**config.mk**
```make
export PLATFORM = ihp-sg13g2
export DESIGN_NAME = wb_decoder_n
export DESIGN_NICKNAME = d
export VERILOG_FILES = /design/src/rtl/wb_decoder_n_pkg.sv /design/src/rtl/wb_decoder_n_addr_match.sv /design/src/rtl/wb_decoder_n.sv
export SDC_FILE = /design/constraint.sdc
export NUM_CORES = 1
export LEC_CHECK = 0
export BUFFER_PORTS_ARGS = -buffer_cell sg13g2_buf_1
export CAP_MARGIN = 5
export CORE_UTILIZATION = 31
export DETAILED_ROUTE_END_ITERATION = 10
export GPL_ROUTABILITY_DRIVEN = 0
export PLACE_DENSITY_LB_ADDON = 0.2
export SETUP_SLACK_MARGIN = 0.5
export SLEW_MARGIN = 40
export SYNTH_ARGS = -nofsm -noshare
export SYNTH_HDL_FRONTEND = slang
export SYNTH_HIERARCHICAL = 1
export SYNTH_SLANG_ARGS = --single-unit
```
**constraint.sdc**
```tcl
create_clock -name wb_clk_i -period 1.2 [get_ports wb_clk_i]
set_input_delay 0.06 -clock wb_clk_i [delete_from_list [all_inputs] [get_ports wb_clk_i]]
set_output_delay 0.06 -clock wb_clk_i [all_outputs]
set_load 0.02 [all_outputs]
```
**src/rtl/wb_decoder_n_pkg.sv**
```systemverilog
// Shared definitions for the wb_decoder_n Wishbone address decoder/router:
// FSM state encodings, error-cause codes and a constant-width helper.
package wb_decoder_n_pkg;

  localparam logic [1:0] ST_IDLE   = 2'd0;
  localparam logic [1:0] ST_ACTIVE = 2'd1;
  localparam logic [1:0] ST_ERR    = 2'd2;

  localparam logic [1:0] CAUSE_UNMAPPED = 2'd1;
  localparam logic [1:0] CAUSE_TIMEOUT  = 2'd2;
  localparam logic [1:0] CAUSE_SLAVE    = 2'd3;

  // Ceiling log2 for elaboration-time width calculation.
  function automatic int unsigned clog2(input int unsigned value);
    int unsigned res;
    res = 0;
    for (int unsigned i = 0; i < 32; i++) begin
      if ((64'd1 << i) < 64'(value)) res = i + 1;
    end
    return res;
  endfunction

endpackage

```
**src/rtl/wb_decoder_n_addr_match.sv**
```systemverilog
// Combinational priority address decoder: lowest-index matching region wins.
module wb_addr_match #(
  parameter int unsigned NUM_SLAVES = 4,
  parameter int unsigned ADDR_WIDTH = 32,
  parameter int unsigned IDX_W      = 2,
  parameter logic [NUM_SLAVES*ADDR_WIDTH-1:0] SLAVE_BASE = '0,
  parameter logic [NUM_SLAVES*ADDR_WIDTH-1:0] SLAVE_MASK = '0
) (
  input  logic [ADDR_WIDTH-1:0] adr,
  output logic                  hit,
  output logic [IDX_W-1:0]      idx
);

  // Scan from the top so the lowest matching index is the last one written.
  always_comb begin
    hit = 1'b0;
    idx = '0;
    for (int i = int'(NUM_SLAVES) - 1; i >= 0; i--) begin
      if ((adr & SLAVE_MASK[i*ADDR_WIDTH +: ADDR_WIDTH]) == SLAVE_BASE[i*ADDR_WIDTH +: ADDR_WIDTH]) begin
        hit = 1'b1;
        idx = IDX_W'(i);
      end
    end
  end

endmodule

```
**src/rtl/wb_decoder_n.sv**
```systemverilog
// 1-master to N-slave Wishbone classic decoder with latched routing, unmapped
// error and ack timeout. Optional error log enabled by WB_DECODER_ERRLOG_EN.
module wb_decoder_n
  import wb_decoder_n_pkg::*;
#(
  parameter int unsigned NUM_SLAVES     = 4,
  parameter int unsigned ADDR_WIDTH     = 32,
  parameter int unsigned DATA_WIDTH     = 32,
  parameter int unsigned SEL_WIDTH      = DATA_WIDTH / 8,
  parameter logic [NUM_SLAVES*ADDR_WIDTH-1:0] SLAVE_BASE =
    {32'h4000_0000, 32'h2000_0000, 32'h1000_0000, 32'h0000_0000},
  parameter logic [NUM_SLAVES*ADDR_WIDTH-1:0] SLAVE_MASK = {4{32'hF000_0000}},
  parameter int unsigned TIMEOUT_CYCLES = 256
) (
  input  logic                             wb_clk_i,
  input  logic                             wb_rst_n_i,
  input  logic [ADDR_WIDTH-1:0]            m_adr_i,
  input  logic [DATA_WIDTH-1:0]            m_dat_i,
  output logic [DATA_WIDTH-1:0]            m_dat_o,
  input  logic                             m_we_i,
  input  logic [SEL_WIDTH-1:0]             m_sel_i,
  input  logic                             m_cyc_i,
  input  logic                             m_stb_i,
  output logic                             m_ack_o,
  output logic                             m_err_o,
  output logic [ADDR_WIDTH-1:0]            s_adr_o,
  output logic [DATA_WIDTH-1:0]            s_dat_o,
  output logic                             s_we_o,
  output logic [SEL_WIDTH-1:0]             s_sel_o,
  output logic [NUM_SLAVES-1:0]            s_cyc_o,
  output logic [NUM_SLAVES-1:0]            s_stb_o,
  input  logic [NUM_SLAVES*DATA_WIDTH-1:0] s_dat_i,
  input  logic [NUM_SLAVES-1:0]            s_ack_i,
  input  logic [NUM_SLAVES-1:0]            s_err_i
`ifdef WB_DECODER_ERRLOG_EN
  ,
  output logic [ADDR_WIDTH-1:0]            err_adr_o,
  output logic [1:0]                       err_cause_o,
  output logic [15:0]                      err_cnt_o
`endif
);

  localparam int unsigned IDX_W = (NUM_SLAVES > 1) ? clog2(NUM_SLAVES) : 1;
  localparam int unsigned TMR_W = (TIMEOUT_CYCLES > 0) ? clog2(TIMEOUT_CYCLES + 1) : 1;

  logic [1:0]            state_q, state_d;
  logic [IDX_W-1:0]      sel_idx_q, sel_idx_d;
  logic [TMR_W-1:0]      tmr_q, tmr_d;
  logic                  hit;
  logic [IDX_W-1:0]      hit_idx;
  logic                  req;
  logic                  timeout_hit;
  logic [NUM_SLAVES-1:0] sel_oh;
  logic [DATA_WIDTH-1:0] sel_dat;
  logic                  sel_ack, sel_err;

  assign s_adr_o = m_adr_i;
  assign s_dat_o = m_dat_i;
  assign s_we_o  = m_we_i;
  assign s_sel_o = m_sel_i;

  assign req         = m_cyc_i & m_stb_i;
  assign timeout_hit = (TIMEOUT_CYCLES != 0) && (tmr_q == TMR_W'(TIMEOUT_CYCLES - 1));

  wb_addr_match #(
    .NUM_SLAVES (NUM_SLAVES),
    .ADDR_WIDTH (ADDR_WIDTH),
    .IDX_W      (IDX_W),
    .SLAVE_BASE (SLAVE_BASE),
    .SLAVE_MASK (SLAVE_MASK)
  ) u_match (
    .adr (m_adr_i),
    .hit (hit),
    .idx (hit_idx)
  );

  // One-hot of the latched slave and the response signals it selects.
  always_comb begin
    sel_oh  = '0;
    sel_dat = '0;
    for (int unsigned i = 0; i < NUM_SLAVES; i++) begin
      sel_oh[i] = (sel_idx_q == IDX_W'(i));
      sel_dat   = sel_dat | (s_dat_i[i*DATA_WIDTH +: DATA_WIDTH] & {DATA_WIDTH{sel_oh[i]}});
    end
  end

  assign sel_ack = |(s_ack_i & sel_oh);
  assign sel_err = |(s_err_i & sel_oh);

  always_ff @(posedge wb_clk_i or negedge wb_rst_n_i) begin
    if (!wb_rst_n_i) begin
      state_q   <= ST_IDLE;
      sel_idx_q <= '0;
      tmr_q     <= '0;
    end else begin
      state_q   <= state_d;
      sel_idx_q <= sel_idx_d;
      tmr_q     <= tmr_d;
    end
  end

  // Next state and master/slave handshake; responses only while cyc is high.
  always_comb begin
    state_d   = state_q;
    sel_idx_d = sel_idx_q;
    tmr_d     = tmr_q;
    s_cyc_o   = '0;
    s_stb_o   = '0;
    m_ack_o   = 1'b0;
    m_err_o   = 1'b0;
    m_dat_o   = '0;
    case (state_q)
      ST_IDLE: begin
        if (req) begin
          if (hit) begin
            state_d   = ST_ACTIVE;
            sel_idx_d = hit_idx;
            tmr_d     = '0;
          end else begin
            state_d = ST_ERR;
          end
        end
      end
      ST_ACTIVE: begin
        s_cyc_o = sel_oh & {NUM_SLAVES{req}};
        s_stb_o = sel_oh & {NUM_SLAVES{req}};
        m_dat_o = sel_dat;
        m_err_o = m_cyc_i & sel_err;
        m_ack_o = m_cyc_i & sel_ack & ~sel_err;
        if (!m_cyc_i || sel_ack || sel_err) begin
          state_d = ST_IDLE;
        end else if (timeout_hit) begin
          state_d = ST_ERR;
        end else if (tmr_q != '1) begin
          tmr_d = tmr_q + TMR_W'(1);
        end
      end
      ST_ERR: begin
        m_err_o = m_cyc_i;
        state_d = ST_IDLE;
      end
      default: state_d = ST_IDLE;
    endcase
  end

`ifdef WB_DECODER_ERRLOG_EN
  logic [ADDR_WIDTH-1:0] req_adr_q;
  logic                  timeout_q;
  logic [1:0]            cause_c;

  // ERR entered from ACTIVE is a timeout, from IDLE an unmapped address.
  always_comb begin
    cause_c = CAUSE_SLAVE;
    if (state_q == ST_ERR) cause_c = timeout_q ? CAUSE_TIMEOUT : CAUSE_UNMAPPED;
  end

  always_ff @(posedge wb_clk_i or negedge wb_rst_n_i) begin
    if (!wb_rst_n_i) begin
      req_adr_q   <= '0;
      timeout_q   <= 1'b0;
      err_adr_o   <= '0;
      err_cause_o <= '0;
      err_cnt_o   <= '0;
    end else begin
      if (state_q == ST_IDLE && req) req_adr_q <= m_adr_i;
      timeout_q <= (state_q == ST_ACTIVE) && (state_d == ST_ERR);
      if (m_err_o) begin
        err_adr_o   <= req_adr_q;
        err_cause_o <= cause_c;
        if (err_cnt_o != 16'hFFFF) err_cnt_o <= err_cnt_o + 16'd1;
      end
    end
  end
`endif

endmodule
```
# Word level (Yosys, flattened, before mapping)
# Index checks and enable logic that the tools add are counted.
# Widths: inputs -> output; s select.
[totals]
reg_bits = 13
wordCells = 70
out_inout_bits = 111
inputBits = 209
[op_classes]
mux = 23
eq_ne = 16
bitwise_logic = 15
n_reduce_logical = 12
addsub = 1
[ops]
columns = ["op", "count"]
rows = [
  ["$and 32x32->32", 4],
  ["$or 32x32->32", 3],
  ["$mux 9", 5],
  ["$logic_not 32->1", 1],
  ["$mux 32", 1],
  ["$pmux 9 s2", 1],
  ["$mux 2", 8],
  ["$and 4x4->4", 3],
  ["$ne 2x2->1 const B", 5],
  ["$add 9x1->9 const B", 1],
  ["$eq 9x8->1 const B", 1],
  ["$ne 9x9->1 const B", 1],
  ["$reduce_or 4->1", 2],
  ["$eq 2x2->1 const B", 3],
  ["$reduce_and 6->1", 1],
  ["$mux 1", 5],
  ["$and 1x1->1", 4],
  ["$eq 2x1->1 const B", 2],
  ["$eq 4x1->1 const B", 1],
  ["$eq 4x2->1 const B", 1],
  ["$eq 4x3->1 const B", 1],
  ["$logic_not 2->1", 2],
  ["$mux 4", 1],
  ["$pmux 2 s2", 1],
  ["other kinds (8)", 9],
]

# Depth between registers and ports, before layout
# Gate-level depths: netlist of the first run.
[depth]
depth_word = 8
mapped_depth = 7

# By module
# The synthesis of the first run kept the hierarchy.
[by_module_without_submodules]
columns = ["module", "area_each_um2", "instances", "cells_per_inst"]
rows = [
  ["wb_decoder_n", 3646.9, 1, 246],
  ["wb_addr_match", 83.5, 1, 7],
]

# Worst setup path before layout of the first run
# No wires, ideal clock.
[synth_timing]
kind = "register to register"
from = "reg sel_idx_q[0]"
to = "reg tmr_q[2]"
slack_ns = -0.041
arrival_time_ns = 1.119
required_time_ns = 1.078
path_buffers = 2
path_stages_with_launch = 8
cell_sequence = "dfrbpq_1 > buf_8 > buf_16 > mux2_1 > or3_1 > a221oi_1 > a21o_1 > o21ai_1"
[synth_between]
elab_chain_cells = 7
word_cells_on_any_way = 12
classes_between = "eq/ne (4); bitwise (2); reduce/logical (6)"
[synth_rtl]
columns = ["item", "line_no", "text"]
rows = [
  ["start, declared", "wb_decoder_n.sv:47", "logic [IDX_W-1:0] sel_idx_q, sel_idx_d;"],
  ["start signal, assigned", "wb_decoder_n.sv:97", "sel_idx_q <= sel_idx_d;"],
  ["$eq 2x1->1, or another cell as far along", "wb_decoder_n.sv:82", "sel_oh[i] = (sel_idx_q == IDX_W'(i));"],
  ["$and 4x4->4", "wb_decoder_n.sv:87", "assign sel_ack = |(s_ack_i & sel_oh);"],
  ["$reduce_or 4->1", "wb_decoder_n.sv:87", ""],
  ["$logic_or 1x1->1", "wb_decoder_n.sv:130", "if (!m_cyc_i || sel_ack || sel_err) begin"],
  ["$logic_or 1x1->1 *", "wb_decoder_n.sv:130", ""],
  ["$ne 2x2->1 (no source line) *", "-", ""],
  ["$reduce_and 6->1 (no source line) *", "-", ""],
  ["end signal, assigned", "wb_decoder_n.sv:98", "tmr_q <= tmr_d;"],
  ["end, declared", "wb_decoder_n.sv:48", "logic [TMR_W-1:0] tmr_q, tmr_d;"],
]
# Mark *: on every way between the ends. The rest lies on a longest branch, timed or not.
# A chain may end at the register's enable or synchronous reset.

# Worst setup path after layout of the first run
[layout_timing]
from = "reg sel_idx_q[0]"
to = "reg tmr_q[3]"
# Same word-level chain as after synthesis.

==> results.env, run 1 <==
SYN_NETS=462
DRC=0
IO_PINS=320
GLOBAL_ROUTE_CONGESTION_OVERFLOW_TOTAL=0
PERIOD_NEEDED_NS=1.20
NUMPORTBUFFERS=189
DETAIL_ROUTE.VIAS_PER_CELL=5.78
CRITPATHKIND='flop to flop'
INTERNAL_POWER_mW=1.54
R2R_CELLS=7
PLACED_CELL_AREA_MM2=0.00482
SYNTHSIMPLEGATEAREAFRAC=0.214
R2R-END='tmr_q[3]'
GRT_SETUP_UNREPAIRED='true'
GRT_FIRST_PASS_WIRELENGTH_UM=19300
DESIGN.CORE.AREA_MM2=0.0115
DIE_H_UM=145
ANTENNA_FOUND_INITIAL=0
FINAL_STD_CELL_AREA_NO_FILL_MM2=0.00571
H-TREE-DEPTH=1
MAXCLOCKFREQUENCY_MHz=835
FIRST_ITER_VIOLATIONS=98
WORST-R2R-SETUP-SLACK_NS=0.003
RELATIVE_CONTRIBUTION_OF_SEQUENTIAL_CELLS_TO_TOTAL_POWER=0.328
R2R_START='sel_idx_q[0]'
SETUP_VIOL=0
POWER_DENSITY_mW_PER_MM2=356
CTS_TREE='built'
POWER.SHARE.SWITCHING=0.244
SYNTHXORXNORAREAFRAC=0.00778
STATIC-LEAKAGE-POWER_nW=413
CTS-BUFFERS-INSERTED=3
CRIT_PATH_TOP_DELAY_CELL='sg13g2_dfrbpq_2'
CTSLONGESTPATHBUFFERS=2
SYN_AREA_MM2=0.00373
STARTING_DENSITY_OF_THE_CORE=0.323
DETAILROUTE.VIA_COUNT=2392
SYNTH_CELLS=253
YOSYS.CELL_TYPES.COUNT=28
CLOCK_LATENCY_NS=0.18
TAPCELLCOUNT=0
DIEAREA_MM2=0.0209
CRITICAL_PATH.ENDPOINT='tmr_q[3]'
SYNTH.MOST_COMMON_CELL='sg13g2_buf_1'
CTS-ROOT-BUF='sg13g2_buf_4'
SYNTH.TOP_CELLS.BY_AREA='sg13g2_mux4_1 33%, sg13g2_dfrbpq_1 17%, sg13g2_buf_1 16%'
CRITICAL_PATH.N_BUFFERS_INVERTERS=2
NETLIST.TOP_CELL.BY_AREA='sg13g2_mux4_1'
POST_SYNTH.CELL_AREA_AVG_UM2=14.7
FINAL_ANTENNA_NET_COUNT=0
CORE.ROWCOUNT=28
WORSTSETUPPATHDEPTH=7
CRITPATHREQUIREDTIME_NS=1.26
DRT-PASS1-ITER-COUNT=4
FIRST_GLOBAL_VIAS=2449
WORST_PATH_DOMINANT_CELL_FAMILY='compound AO/OA/AOI/OAI gates'
POSTSYNTHREGISTERBITS=13
WORST-PATH-MAX-FANOUT=7
WIRE_PER_INST_UM=33.0
NUMBER_OF_MAX_FANOUT_VIOLATIONS_IN_THE_FINAL_REPORT=0
PLACE_WORST_SETUP_SLACK_NS=-0.0302
DESIGN.FINAL.NETS=624
SYNTH_TOP_AREA_FRAC=0.327
CAP_VIOLATIONS=0
CRITPATHCAPTURETYPE='flop'
CTS.SINK_COUNT=13
RUN_STATUS='complete, no violations'
CLKTRANSATPATHREGS_NS=0.05
FINAL_LAYOUT_SIZE_SUFFIX_GT1_FRAC=0.246
POWER.CLOCK.FRACTION=0.095
CP_CELL_SEQUENCE='buf_2 -> mux2_1 -> or3_1 -> a221oi_1 -> buf_4 -> a21o_1 -> o21ai_1'
LARGEST_NET_DEGREE_AT_THE_START_OF_GLOBAL_ROUTING=9
LAYOUT_WORST_PATH_CYCLE_SHARE=0.998
DIE_WIDTH_UM=145
P_SW_uW=496
SYNTH-WARNING-COUNT=4
SYNTH.TOP_CELLS.BY_COUNT='82 x sg13g2_buf_1, 34 x sg13g2_nor2b_1, 32 x sg13g2_mux4_1, 13 x sg13g2_dfrbpq_1, 11 x sg13g2_nand2_1'
FINALHOLDVIOLATIONS=0
SYNTH_COMB_AREA_LEADER='multiplexers'
GRT.TOTAL_USAGE=0.0823
TIMING.CRITICAL_PATH.FROM_TYPE='flop'
SLACK_OF_THE_CRITICAL_PATH_NS=0.00254
SETUP.WORST_PATH.START='sel_idx_q[0]'
TOTAL_COUNT_OF_MAX_TRANSITION_VIOLATIONS_IN_THE_FINAL_REPORT=0
HOLDPATHSTAGES=0
WORST_SLEW_MARGIN=0.910
CP_DATA_ARRIVAL_TIME_NS=1.26
TIMING.HOLD.WORST.CLASS='input port to primary output'
SYNTHFLOPTYPE='sg13g2_dfrbpq_1'
TIMING.SETUP.TNS_NS=0
AREA_GROWTH_SYN_TO_FIN_PCT=53.1
TIMING.CRITICAL_PATH.SLOWEST_CELL_DELAY_NS=0.22
POST_SYNTH_MUX_AREA_SHARE=0.356
VDD_DROP_MAX_mV=6.26
TIMING.CLOCK.SKEW_NS=0.000915
COMBINATIONALPOWERSHARE=0.578
PLACE.DETAILED.HPWL_UM=11800
TOTALWIRELENGTH_UM=13700
ANTENNA_CELLS=0
SYNTH_COMPOUND_GATE_AREA_SHARE=0.0598
TIMING_WORST_SLEW_PIN_VALUE_NS=0.225
YS_SEQ_AREA_FRAC=0.171
cells by family after synthesis:
family | count (synthesis)
AO/OA/AOI/OAI | 20
XOR/XNOR | 2
buffers and inverters | 92
multiplexers | 38
flip-flops | 13
AND/OR/NAND/NOR | 88
per-stage QoR:
step	total power, mW	util	std cells	hold WS [ns]
after floorplan	1.52	-	253	0.157
after CTS	1.85	0.443	408	0.120
after detailed placement	1.62	0.418	397	0.120
final	2.03	0.495	414	0.120
after global placement	1.60	0.418	397	0.120
after global routing	2.12	0.495	414	0.120
final cells by class:
class	instances	area (um2)
Clock buffer	3	43.5
Inverter	6	34.5
Clock inverter	1	5.44
Sequential cell	13	642
Multi-Input combinational cell	148	2510
Timing Repair Buffer	243	2470
Fill cell	675	5820
worst reg2reg max path, stage delays in order (launching register included):
cell,delay [ns]
sg13g2_dfrbpq_2,0.22
sg13g2_buf_2,0.09
sg13g2_mux2_1,0.17
sg13g2_or3_1,0.14
sg13g2_a221oi_1,0.15
sg13g2_buf_4,0.15
sg13g2_a21o_1,0.11
sg13g2_o21ai_1,0.05
sequential cells by signal, indices dropped and copies added (netlist names):
register   cells
tmr_q          9
sel_idx_q      2
state_q        2
power by group through the flow:
stage | Combinational [mW] | Clock, mW | Sequential, mW
6_report | 1.17 | 0.193 | 0.666
5_1_grt | 1.24 | 0.215 | 0.670
3_5_place_dp | 0.944 | 0 | 0.671
4_1_cts | 0.991 | 0.199 | 0.661
2_1_floorplan | 0.865 | 0 | 0.658
3_3_place_gp | 0.933 | 0 | 0.669
layout by cell type (no fill, tap or decap), types with 3 or more instances in the layout:
cell and count:
sg13g2_nand2_1 10, sg13g2_inv_1 6, sg13g2_nor3_1 4, sg13g2_nand3_1 7
sg13g2_buf_1 181, sg13g2_buf_2 26, sg13g2_buf_8 27, sg13g2_nor2_2 4
sg13g2_or3_1 5, sg13g2_nor2b_2 19, sg13g2_buf_16 5, sg13g2_mux2_1 6
sg13g2_a21oi_2 3, sg13g2_dfrbpq_2 3, sg13g2_o21ai_1 6, sg13g2_a21oi_1 3
sg13g2_mux4_1 32, sg13g2_nor2_1 5, sg13g2_and2_1 3, sg13g2_a21o_1 5
sg13g2_buf_4 7, sg13g2_dfrbpq_1 10, sg13g2_nor2b_1 15
worst min path at each step:
stage / from / endpoint
after floorplan: wb_rst_n_i / sel_idx_q[0]
after global placement: m_adr_i[0] / s_adr_o[0]
after detailed placement: m_adr_i[0] / s_adr_o[0]
after CTS: m_adr_i[0] / s_adr_o[0]
after global routing: m_adr_i[23] / s_adr_o[23]
final: m_adr_i[22] / s_adr_o[22]
metal layers:
metal	GRT usage	vias to the layer above	part of all wire	wire length, um
Metal5	0	-	0	0
Metal1	-	1196	-	-
Metal4	0.00480	0	0.016	224
Metal3	0.137	42	0.47	6360
Metal2	0.194	1154	0.52	7080
repair_timing:
| action | CTS | global route |
|---|---|---|
| pin swaps | 9 | 4 |
| hold buffers | 0 | 0 |
| endpoints found under the setup margin | 55 | 55 |
| gates resized for setup | 50 | 75 |
| setup buffers | 7 | 6 |
Note: power is estimated with default switching activity, not from simulation.
==> inputs of run 2 (changes only) <==
--- a/config.mk
+++ b/config.mk
@@ -10,2 +10,3 @@
 export CORE_UTILIZATION = 31
+export CTS_CLUSTER_SIZE = 6
 export DETAILED_ROUTE_END_ITERATION = 10
==> constraint.sdc (replaced) <==
create_clock -name wb_clk_i -period 1.2 [get_ports wb_clk_i]
set_input_delay 0.12 -clock wb_clk_i [delete_from_list [all_inputs] [get_ports wb_clk_i]]
set_output_delay 0.12 -clock wb_clk_i [all_outputs]
set_load 0.02 [all_outputs]
==> results.env, run 2 (synthesized netlist as in run 1, its figures left out) <==
COMBINATIONALPOWERSHARE=0.571  # was 0.578
ANTENNA_FOUND_INITIAL=0  # unchanged
TOP_LIBRARY_CELLS_BY_USAGE_IN_THE_LAYOUT_FILL_AND_TAPS_ASIDE='180 x sg13g2_buf_1, 42 x sg13g2_buf_2, 32 x sg13g2_mux4_1, 25 x sg13g2_nor2b_1, 17 x sg13g2_buf_8'  # was 181 x sg13g2_buf_1, 32 x sg13g2_mux4_1, 27 x sg13g2_buf_8, 26 x sg13g2_buf_2, 19 x sg13g2_nor2b_2
FINAL_CORE_UTILIZATION=0.486  # was 0.495
GLOBAL_ROUTE_CONGESTION_OVERFLOW_TOTAL=0  # unchanged
GRT_FIRST_PASS_WIRELENGTH_UM=19400  # was 19300 um
CORE.ROWCOUNT=28  # unchanged
FINAL_LAYOUT_SIZE_SUFFIX_GT1_FRAC=0.234  # was 0.246
CRIT_PATH_TOP_DELAY_CELL='sg13g2_dfrbpq_2'  # unchanged
WORST_SLEW_MARGIN=0.916  # was 0.910
FINAL.FILL_COUNT=706  # was 675
CRITICAL_PATH.N_BUFFERS_INVERTERS=4  # was 2
TIMING.HOLD.WORST.CLASS='input port to flop'  # was input port to primary output
FAILED_CHECKS='negative setup slack'
CP_DATA_ARRIVAL_TIME_NS=1.12  # was 1.26 ns
CAP_VIOLATIONS=0  # unchanged
CTS_TREE='built'  # unchanged
DRC=0  # unchanged
WORST-PATH-MAX-FANOUT=7  # unchanged
BIGGESTREGSBYFLOPS='tmr_q x9, sel_idx_q x2, state_q x2'  # unchanged
CP_CELL_SEQUENCE='buf_1 -> buf_16 -> buf_8 -> mux4_1 -> nor2b_1 -> buf_1'  # was buf_2 -> mux2_1 -> or3_1 -> a221oi_1 -> buf_4 -> a21o_1 -> o21ai_1
NUMPORTBUFFERS=189  # unchanged
FINAL_ANTENNA_NET_COUNT=0  # unchanged
FINAL_STD_CELL_AREA_NO_FILL_MM2=0.00561  # was 0.00571 mm2
TOTAL_COUNT_OF_MAX_TRANSITION_VIOLATIONS_IN_THE_FINAL_REPORT=0  # unchanged
DIEAREA_MM2=0.0209  # unchanged
WIRE_PER_INST_UM=31.3  # was 33.0 um
GRT.TOTAL_USAGE=0.0824  # was 0.0823
PLACED_CELL_AREA_MM2=0.00477  # was 0.00482 mm2
MAXCLOCKFREQUENCY_MHz=804  # was 835 MHz
ANTENNA_CELLS=0  # unchanged
LAYOUT_WORST_PATH_CYCLE_SHARE=1.04  # was 0.998
VDD_DROP_MAX_mV=2.83  # was 6.26 mV
CRIT_PATH_FREQUENT_CELL='sg13g2_buf_1'
DIE_H_UM=145  # unchanged
DIE_WIDTH_UM=145  # unchanged
FINALHOLDVIOLATIONS=0  # unchanged
CRITPATHCAPTURETYPE='primary output'  # was flop
PERIOD_NEEDED_NS=1.24  # was 1.20 ns
CTS-BUFFERS-INSERTED=3  # unchanged
LARGEST_NET_DEGREE_AT_THE_START_OF_GLOBAL_ROUTING=9  # unchanged
PLACE.DETAILED.HPWL_UM=11300  # was 11800 um
TIMING_WORST_SLEW_PIN_VALUE_NS=0.210  # was 0.225 ns
DESIGN.CORE.AREA_MM2=0.0115  # unchanged
LARGEST-REGISTER='tmr_q'  # unchanged
CLOCK_LATENCY_NS=0.17  # was 0.18 ns
TAPCELLCOUNT=0  # unchanged
INTERNAL_POWER_mW=1.50  # was 1.54 mW
LARGEST_REGISTER_FF_COUNT=9  # unchanged
RUN_STATUS='finished with violations'  # was complete, no violations
SLACK_OF_THE_CRITICAL_PATH_NS=-0.0431  # was 0.00254 ns
CRITPATHREQUIREDTIME_NS=1.08  # was 1.26 ns
AREA_GROWTH_SYN_TO_FIN_PCT=50.4  # was 53.1%
CTSLONGESTPATHBUFFERS=2  # unchanged
DESIGN_POWER_TOTAL_mW=1.98  # was 2.03 mW
P_SW_uW=481  # was 496 uW
FIRST_GLOBAL_VIAS=2558  # was 2449
DRT-PASS1-ITER-COUNT=4  # unchanged
IO_PINS=320  # unchanged
STARTING_DENSITY_OF_THE_CORE=0.323  # unchanged
DESIGN.FINAL.NETS=629  # was 624
TIMING.CLOCK.SKEW_NS=0.00164  # was 0.000915 ns
CLKTRANSATPATHREGS_NS=0.05  # about the same
H-TREE-DEPTH=1  # unchanged
TIMING.CRITICAL_PATH.FROM_TYPE='flop'  # unchanged
POWER.CLOCK.FRACTION=0.093  # was 0.095
POST-PLACE-CELLS=391  # was 397
FIRST_ITER_VIOLATIONS=94  # was 98
PLACE_WORST_SETUP_SLACK_NS=-0.0631  # was -0.0302 ns
DETAILROUTE.VIA_COUNT=2381  # was 2392
DETAIL_ROUTE.VIAS_PER_CELL=5.68  # was 5.78
LEADING_CELL_TYPE_IN_THE_LAYOUT_FILL_AND_TAPS_EXCLUDED='sg13g2_buf_1'  # unchanged
POWER.SHARE.SWITCHING=0.243  # was 0.244
LAYOUT.CELLS.NON_FILLER=419  # was 414
CTS-ROOT-BUF='sg13g2_buf_4'  # unchanged
STATIC-LEAKAGE-POWER_nW=410  # was 413 nW
TOTALWIRELENGTH_UM=13100  # was 13700 um
RELATIVE_CONTRIBUTION_OF_SEQUENTIAL_CELLS_TO_TOTAL_POWER=0.335  # was 0.328
POWER_DENSITY_mW_PER_MM2=353  # was 356 mW/mm2
GRT_SETUP_UNREPAIRED='true'  # unchanged
NUMBER_OF_MAX_FANOUT_VIOLATIONS_IN_THE_FINAL_REPORT=0  # unchanged
CTS.SINK_COUNT=13  # unchanged
TIMING.CRITICAL_PATH.SLOWEST_CELL_DELAY_NS=0.22  # about the same
WORST_PATH_DOMINANT_CELL_FAMILY='buffers and inverters'  # was compound AO/OA/AOI/OAI gates
SETUP_VIOL=19  # was 0
CRITPATHKIND='flop to primary output'  # was flop to flop
POST_CTS_HOLD_BUFFER_COUNT=0  # unchanged
## run 2: cell count changes in the layout (fill, tap and decap cells not counted), sizes merged
cell,previous run,this run
buf,246,251
## run 2: layer usage
layer,vias to the layer above,routed length [um],share of wire,track usage
Metal3,75,5500,0.42,0.121
Metal2,1104,7240,0.55,0.215
Metal4,0,379,0.029,0.00633
Metal1,1202,-,-,-
Metal5,-,0,0,0
## run 2: timing repair
action | 4_1_cts | 5_1_grt
setup buffers | 19 | 5
endpoints found under the setup margin | 55 | 55
endpoints found under the hold margin | 0 | 0
resized for setup | 97 | 13
pin swaps | 13 | 9
## run 2: power by group through the flow
| stage | registers (mW) | logic, mW | clock network, mW |
|---|---|---|---|
| after floorplan | 0.657 | 0.858 | 0 |
| final | 0.664 | 1.13 | 0.184 |
| after global placement | 0.669 | 0.939 | 0 |
| after detailed placement | 0.670 | 0.949 | 0 |
| after CTS | 0.663 | 1.09 | 0.189 |
| after global routing | 0.667 | 1.20 | 0.205 |
## run 2: path summary, 6_finish.rpt
path | start | to | slack [ns] | cells past startpoint
max in group asynchronous | wb_rst_n_i | tmr_q[8] | 0.72 | 2
worst min-delay path | m_adr_i[28] | sel_idx_q[1] | 0.14 | 4
worst min register to register | tmr_q[1] | tmr_q[1] | 0.29 | 2
worst max-delay path | sel_idx_q[0] | m_dat_o[26] | -0.04 | 6
min in group asynchronous | wb_rst_n_i | tmr_q[2] | 0.29 | 1
worst max register to register | sel_idx_q[0] | tmr_q[5] | 0 | 7
## run 2: worst register-to-register path: cells and delay by family (launching register included)
kind            cells  stage delay, ns
compound gates      3            0.30
simple gates        1            0.14
mux                 1            0.18
buf+inv             2            0.24
flops               1            0.22
## run 2: stage by stage
stage                     hold slack [ns]  setup TNS (ns)
after floorplan                     0.217          -0.200
after global placement              0.240          -0.205
after detailed placement            0.240          -0.685
after CTS                           0.134         -0.0278
after global routing                0.141           -2.18
final                               0.138          -0.400
## run 2: layout make-up
cell class                      count  area (um2)  share of cell area
Clock buffer                        3        43.5             0.00776
Clock inverter                      1        5.44            0.000970
Inverter                            6        32.7             0.00582
Multi-Input combinational cell    148        2480               0.443
Sequential cell                    13         640               0.114
Timing Repair Buffer              248        2400               0.429
==> inputs of run 3 (changes only) <==
- PLACE_DENSITY: unset -> 0.78
- PLACE_DENSITY_LB_ADDON: 0.2 -> unset
==> results.env, run 3 (synthesized netlist as in run 1, its figures left out) <==
RUN_STATUS='finished with violations'  # unchanged
FAILED_CHECKS='negative setup slack'  # unchanged
FINAL_ANTENNA_NET_COUNT=0  # unchanged
DESIGN_POWER_TOTAL_mW=1.99  # was 1.98 mW
GRT_FIRST_PASS_WIRELENGTH_UM=20500  # was 19400 um
CP_CELL_SEQUENCE='buf_2 -> mux2_1 -> or3_1 -> buf_2 -> a21oi_2 -> buf_2 -> buf_8 -> nand2_2 -> o21ai_1'  # was buf_1 -> buf_16 -> buf_8 -> mux4_1 -> nor2b_1 -> buf_1
TOP_LIBRARY_CELLS_BY_USAGE_IN_THE_LAYOUT_FILL_AND_TAPS_ASIDE='178 x sg13g2_buf_1, 47 x sg13g2_buf_2, 32 x sg13g2_mux4_1, 22 x sg13g2_nor2b_1, 14 x sg13g2_buf_8'  # was 180 x sg13g2_buf_1, 42 x sg13g2_buf_2, 32 x sg13g2_mux4_1, 25 x sg13g2_nor2b_1, 17 x sg13g2_buf_8
IO_PINS=320  # unchanged
LARGEST_NET_DEGREE_AT_THE_START_OF_GLOBAL_ROUTING=9  # unchanged
VDD_DROP_MAX_mV=4.51  # was 2.83 mV
SLACK_OF_THE_CRITICAL_PATH_NS=-0.102  # was -0.0431 ns
TIMING_WORST_SLEW_PIN_VALUE_NS=0.215  # was 0.210 ns
FINAL_LAYOUT_SIZE_SUFFIX_GT1_FRAC=0.245  # was 0.234
CORE.ROWCOUNT=28  # unchanged
SETUP_VIOL=27  # was 19
GLOBAL_ROUTE_CONGESTION_OVERFLOW_TOTAL=0  # unchanged
TIMING.CLOCK.SKEW_NS=0.000888  # was 0.00164 ns
STATIC-LEAKAGE-POWER_nW=416  # was 410 nW
GRT.TOTAL_USAGE=0.0873  # was 0.0824
WORST-PATH-MAX-FANOUT=7  # unchanged
TAPCELLCOUNT=0  # unchanged
LEADING_CELL_TYPE_IN_THE_LAYOUT_FILL_AND_TAPS_EXCLUDED='sg13g2_buf_1'  # unchanged
TIMING.CRITICAL_PATH.SLOWEST_CELL_DELAY_NS=0.22  # about the same
FIRST_GLOBAL_VIAS=2609  # was 2558
DETAIL_ROUTE.VIAS_PER_CELL=5.88  # was 5.68
FIRST_ITER_VIOLATIONS=107  # was 94
NUMBER_OF_MAX_FANOUT_VIOLATIONS_IN_THE_FINAL_REPORT=0  # unchanged
LAYOUT.CELLS.NON_FILLER=420  # was 419
DR_WL_METAL3_UM=5870  # was 5500 um
H-TREE-DEPTH=1  # unchanged
GRT_SETUP_UNREPAIRED='true'  # unchanged
LAYOUT_WORST_PATH_CYCLE_SHARE=1.08  # was 1.04
FINALHOLDVIOLATIONS=0  # unchanged
CLOCK_LATENCY_NS=0.17  # about the same
DETAILROUTE.VIA_COUNT=2471  # was 2381
PLACE.DETAILED.HPWL_UM=12100  # was 11300 um
STARTING_DENSITY_OF_THE_CORE=0.323  # unchanged
CAP_VIOLATIONS=0  # unchanged
DIE_H_UM=145  # unchanged
CRITPATHREQUIREDTIME_NS=1.25  # was 1.08 ns
NUMPORTBUFFERS=189  # unchanged
TIMING.CRITICAL_PATH.FROM_TYPE='flop'  # unchanged
BIGGESTREGSBYFLOPS='tmr_q x9, sel_idx_q x2, state_q x2'  # unchanged
CRITPATHCAPTURETYPE='flop'  # was primary output
DIE_WIDTH_UM=145  # unchanged
CLKTRANSATPATHREGS_NS=0.04  # was 0.05 ns
AREA_GROWTH_SYN_TO_FIN_PCT=49.2  # was 50.4%
POST-PLACE-CELLS=395  # was 391
CRITPATHKIND='flop to flop'  # was flop to primary output
PERIOD_NEEDED_NS=1.30  # was 1.24 ns
CRIT_PATH_FREQUENT_CELL='sg13g2_buf_2'  # was sg13g2_buf_1
POWER_DENSITY_mW_PER_MM2=357  # was 353 mW/mm2
TOTALWIRELENGTH_UM=14300  # was 13100 um
CP_DATA_ARRIVAL_TIME_NS=1.35  # was 1.12 ns
CTS-ROOT-BUF='sg13g2_buf_4'  # unchanged
MAXCLOCKFREQUENCY_MHz=768  # was 804 MHz
DRC=0  # unchanged
TIMING.HOLD.WORST.CLASS='input port to flop'  # unchanged
TOTAL_COUNT_OF_MAX_TRANSITION_VIOLATIONS_IN_THE_FINAL_REPORT=0  # unchanged
CTS-BUFFERS-INSERTED=3  # unchanged
DESIGN.FINAL.NETS=630  # was 629
WORST_SLEW_MARGIN=0.914  # was 0.916
WIRE_PER_INST_UM=33.9  # was 31.3 um
DRT-PASS1-ITER-COUNT=4  # unchanged
LARGEST_REGISTER_FF_COUNT=9  # unchanged
ROUTED_LENGTH_ON_METAL2_UM=8050  # was 7240 um
CTS_TREE='built'  # unchanged
FINAL_STD_CELL_AREA_NO_FILL_MM2=0.00556  # was 0.00561 mm2
CRIT_PATH_TOP_DELAY_CELL='sg13g2_dfrbpq_2'  # unchanged
ANTENNA_CELLS=0  # unchanged
DESIGN.CORE.AREA_MM2=0.0115  # unchanged
LARGEST-REGISTER='tmr_q'  # unchanged
DIEAREA_MM2=0.0209  # unchanged
CTSLONGESTPATHBUFFERS=2  # unchanged
CTS.SINK_COUNT=13  # unchanged
WL_METAL4_UM=339  # was 379 um
PLACE_WORST_SETUP_SLACK_NS=-0.0234  # was -0.0631 ns
ANTENNA_FOUND_INITIAL=0  # unchanged
POST_CTS_HOLD_BUFFER_COUNT=0  # unchanged
PLACED_CELL_AREA_MM2=0.00486  # was 0.00477 mm2
## run 3: cell count changes in the layout (fill, tap and decap cells not counted), moves of 2 or more
cell,previous run,this run
sg13g2_buf_4,6,8
sg13g2_nor2b_1,25,22
sg13g2_buf_1,180,178
sg13g2_nor2b_2,9,12
sg13g2_buf_2,42,47
sg13g2_a21oi_1,3,1
sg13g2_buf_8,17,14
sg13g2_a21oi_2,3,5
## run 3: final cells by class
cell class	instances	area, um2
inverters	6	32.7
clock buffers	3	43.5
clock inverters	1	5.44
flip-flops and latches	13	640
repair buffers	249	2350
fillers	682	5970
multi-input cells	148	2490
## run 3: timing repair
action / CTS / global route
setup buffers: 14 / 7
endpoints found under the setup margin: 55 / 55
pin swaps: 15 / 14
gates resized for setup: 71 / 28
## run 3: metrics by stage
stage,hold WS [ns],util,TNS [ns]
global route,0.240,0.483,-2.90
detailed placement,0.240,0.421,-0.0712
CTS,0.216,0.465,-0.760
global placement,0.240,0.421,0
finish,0.215,0.483,-1.26
floorplan,0.217,-,-0.200
## run 3: final timing paths
path	from	end	slack, ns	cells past startpoint
setup / recovery	sel_idx_q[0]	tmr_q[3]	-0.10	9
hold / removal	m_adr_i[31]	sel_idx_q[1]	0.21	4
setup reg to reg	sel_idx_q[0]	tmr_q[3]	-0.10	9
hold reg to reg	tmr_q[1]	tmr_q[1]	0.29	2
max in group asynchronous	wb_rst_n_i	tmr_q[5]	0.67	2
min in group asynchronous	wb_rst_n_i	state_q[1]	0.29	1
## run 3: critical path, delay by kind of cell (launching register included)
family                 cells  cell delay, ns
muxes                      1            0.18
buffers and inverters      4            0.36
and+or+nand+nor            2            0.21
DFF                        1            0.22
AOI/OAI and AO/OA          2            0.20
## run 3: routing by layer
layer | track usage | vias up | share of wire
Metal3 | 0.125 | 74 | 0.41
Metal5 | 0 | - | 0
Metal1 | - | 1210 | -
Metal2 | 0.233 | 1187 | 0.56
Metal4 | 0.00480 | 0 | 0.024
## run 3: where the power goes
| part | switching [mW] | internal, mW | total (mW) |
|---|---|---|---|
| registers | 0.0264 | 0.638 | 0.664 |
| clock network | 0.0876 | 0.0946 | 0.183 |
| logic | 0.380 | 0.762 | 1.14 |
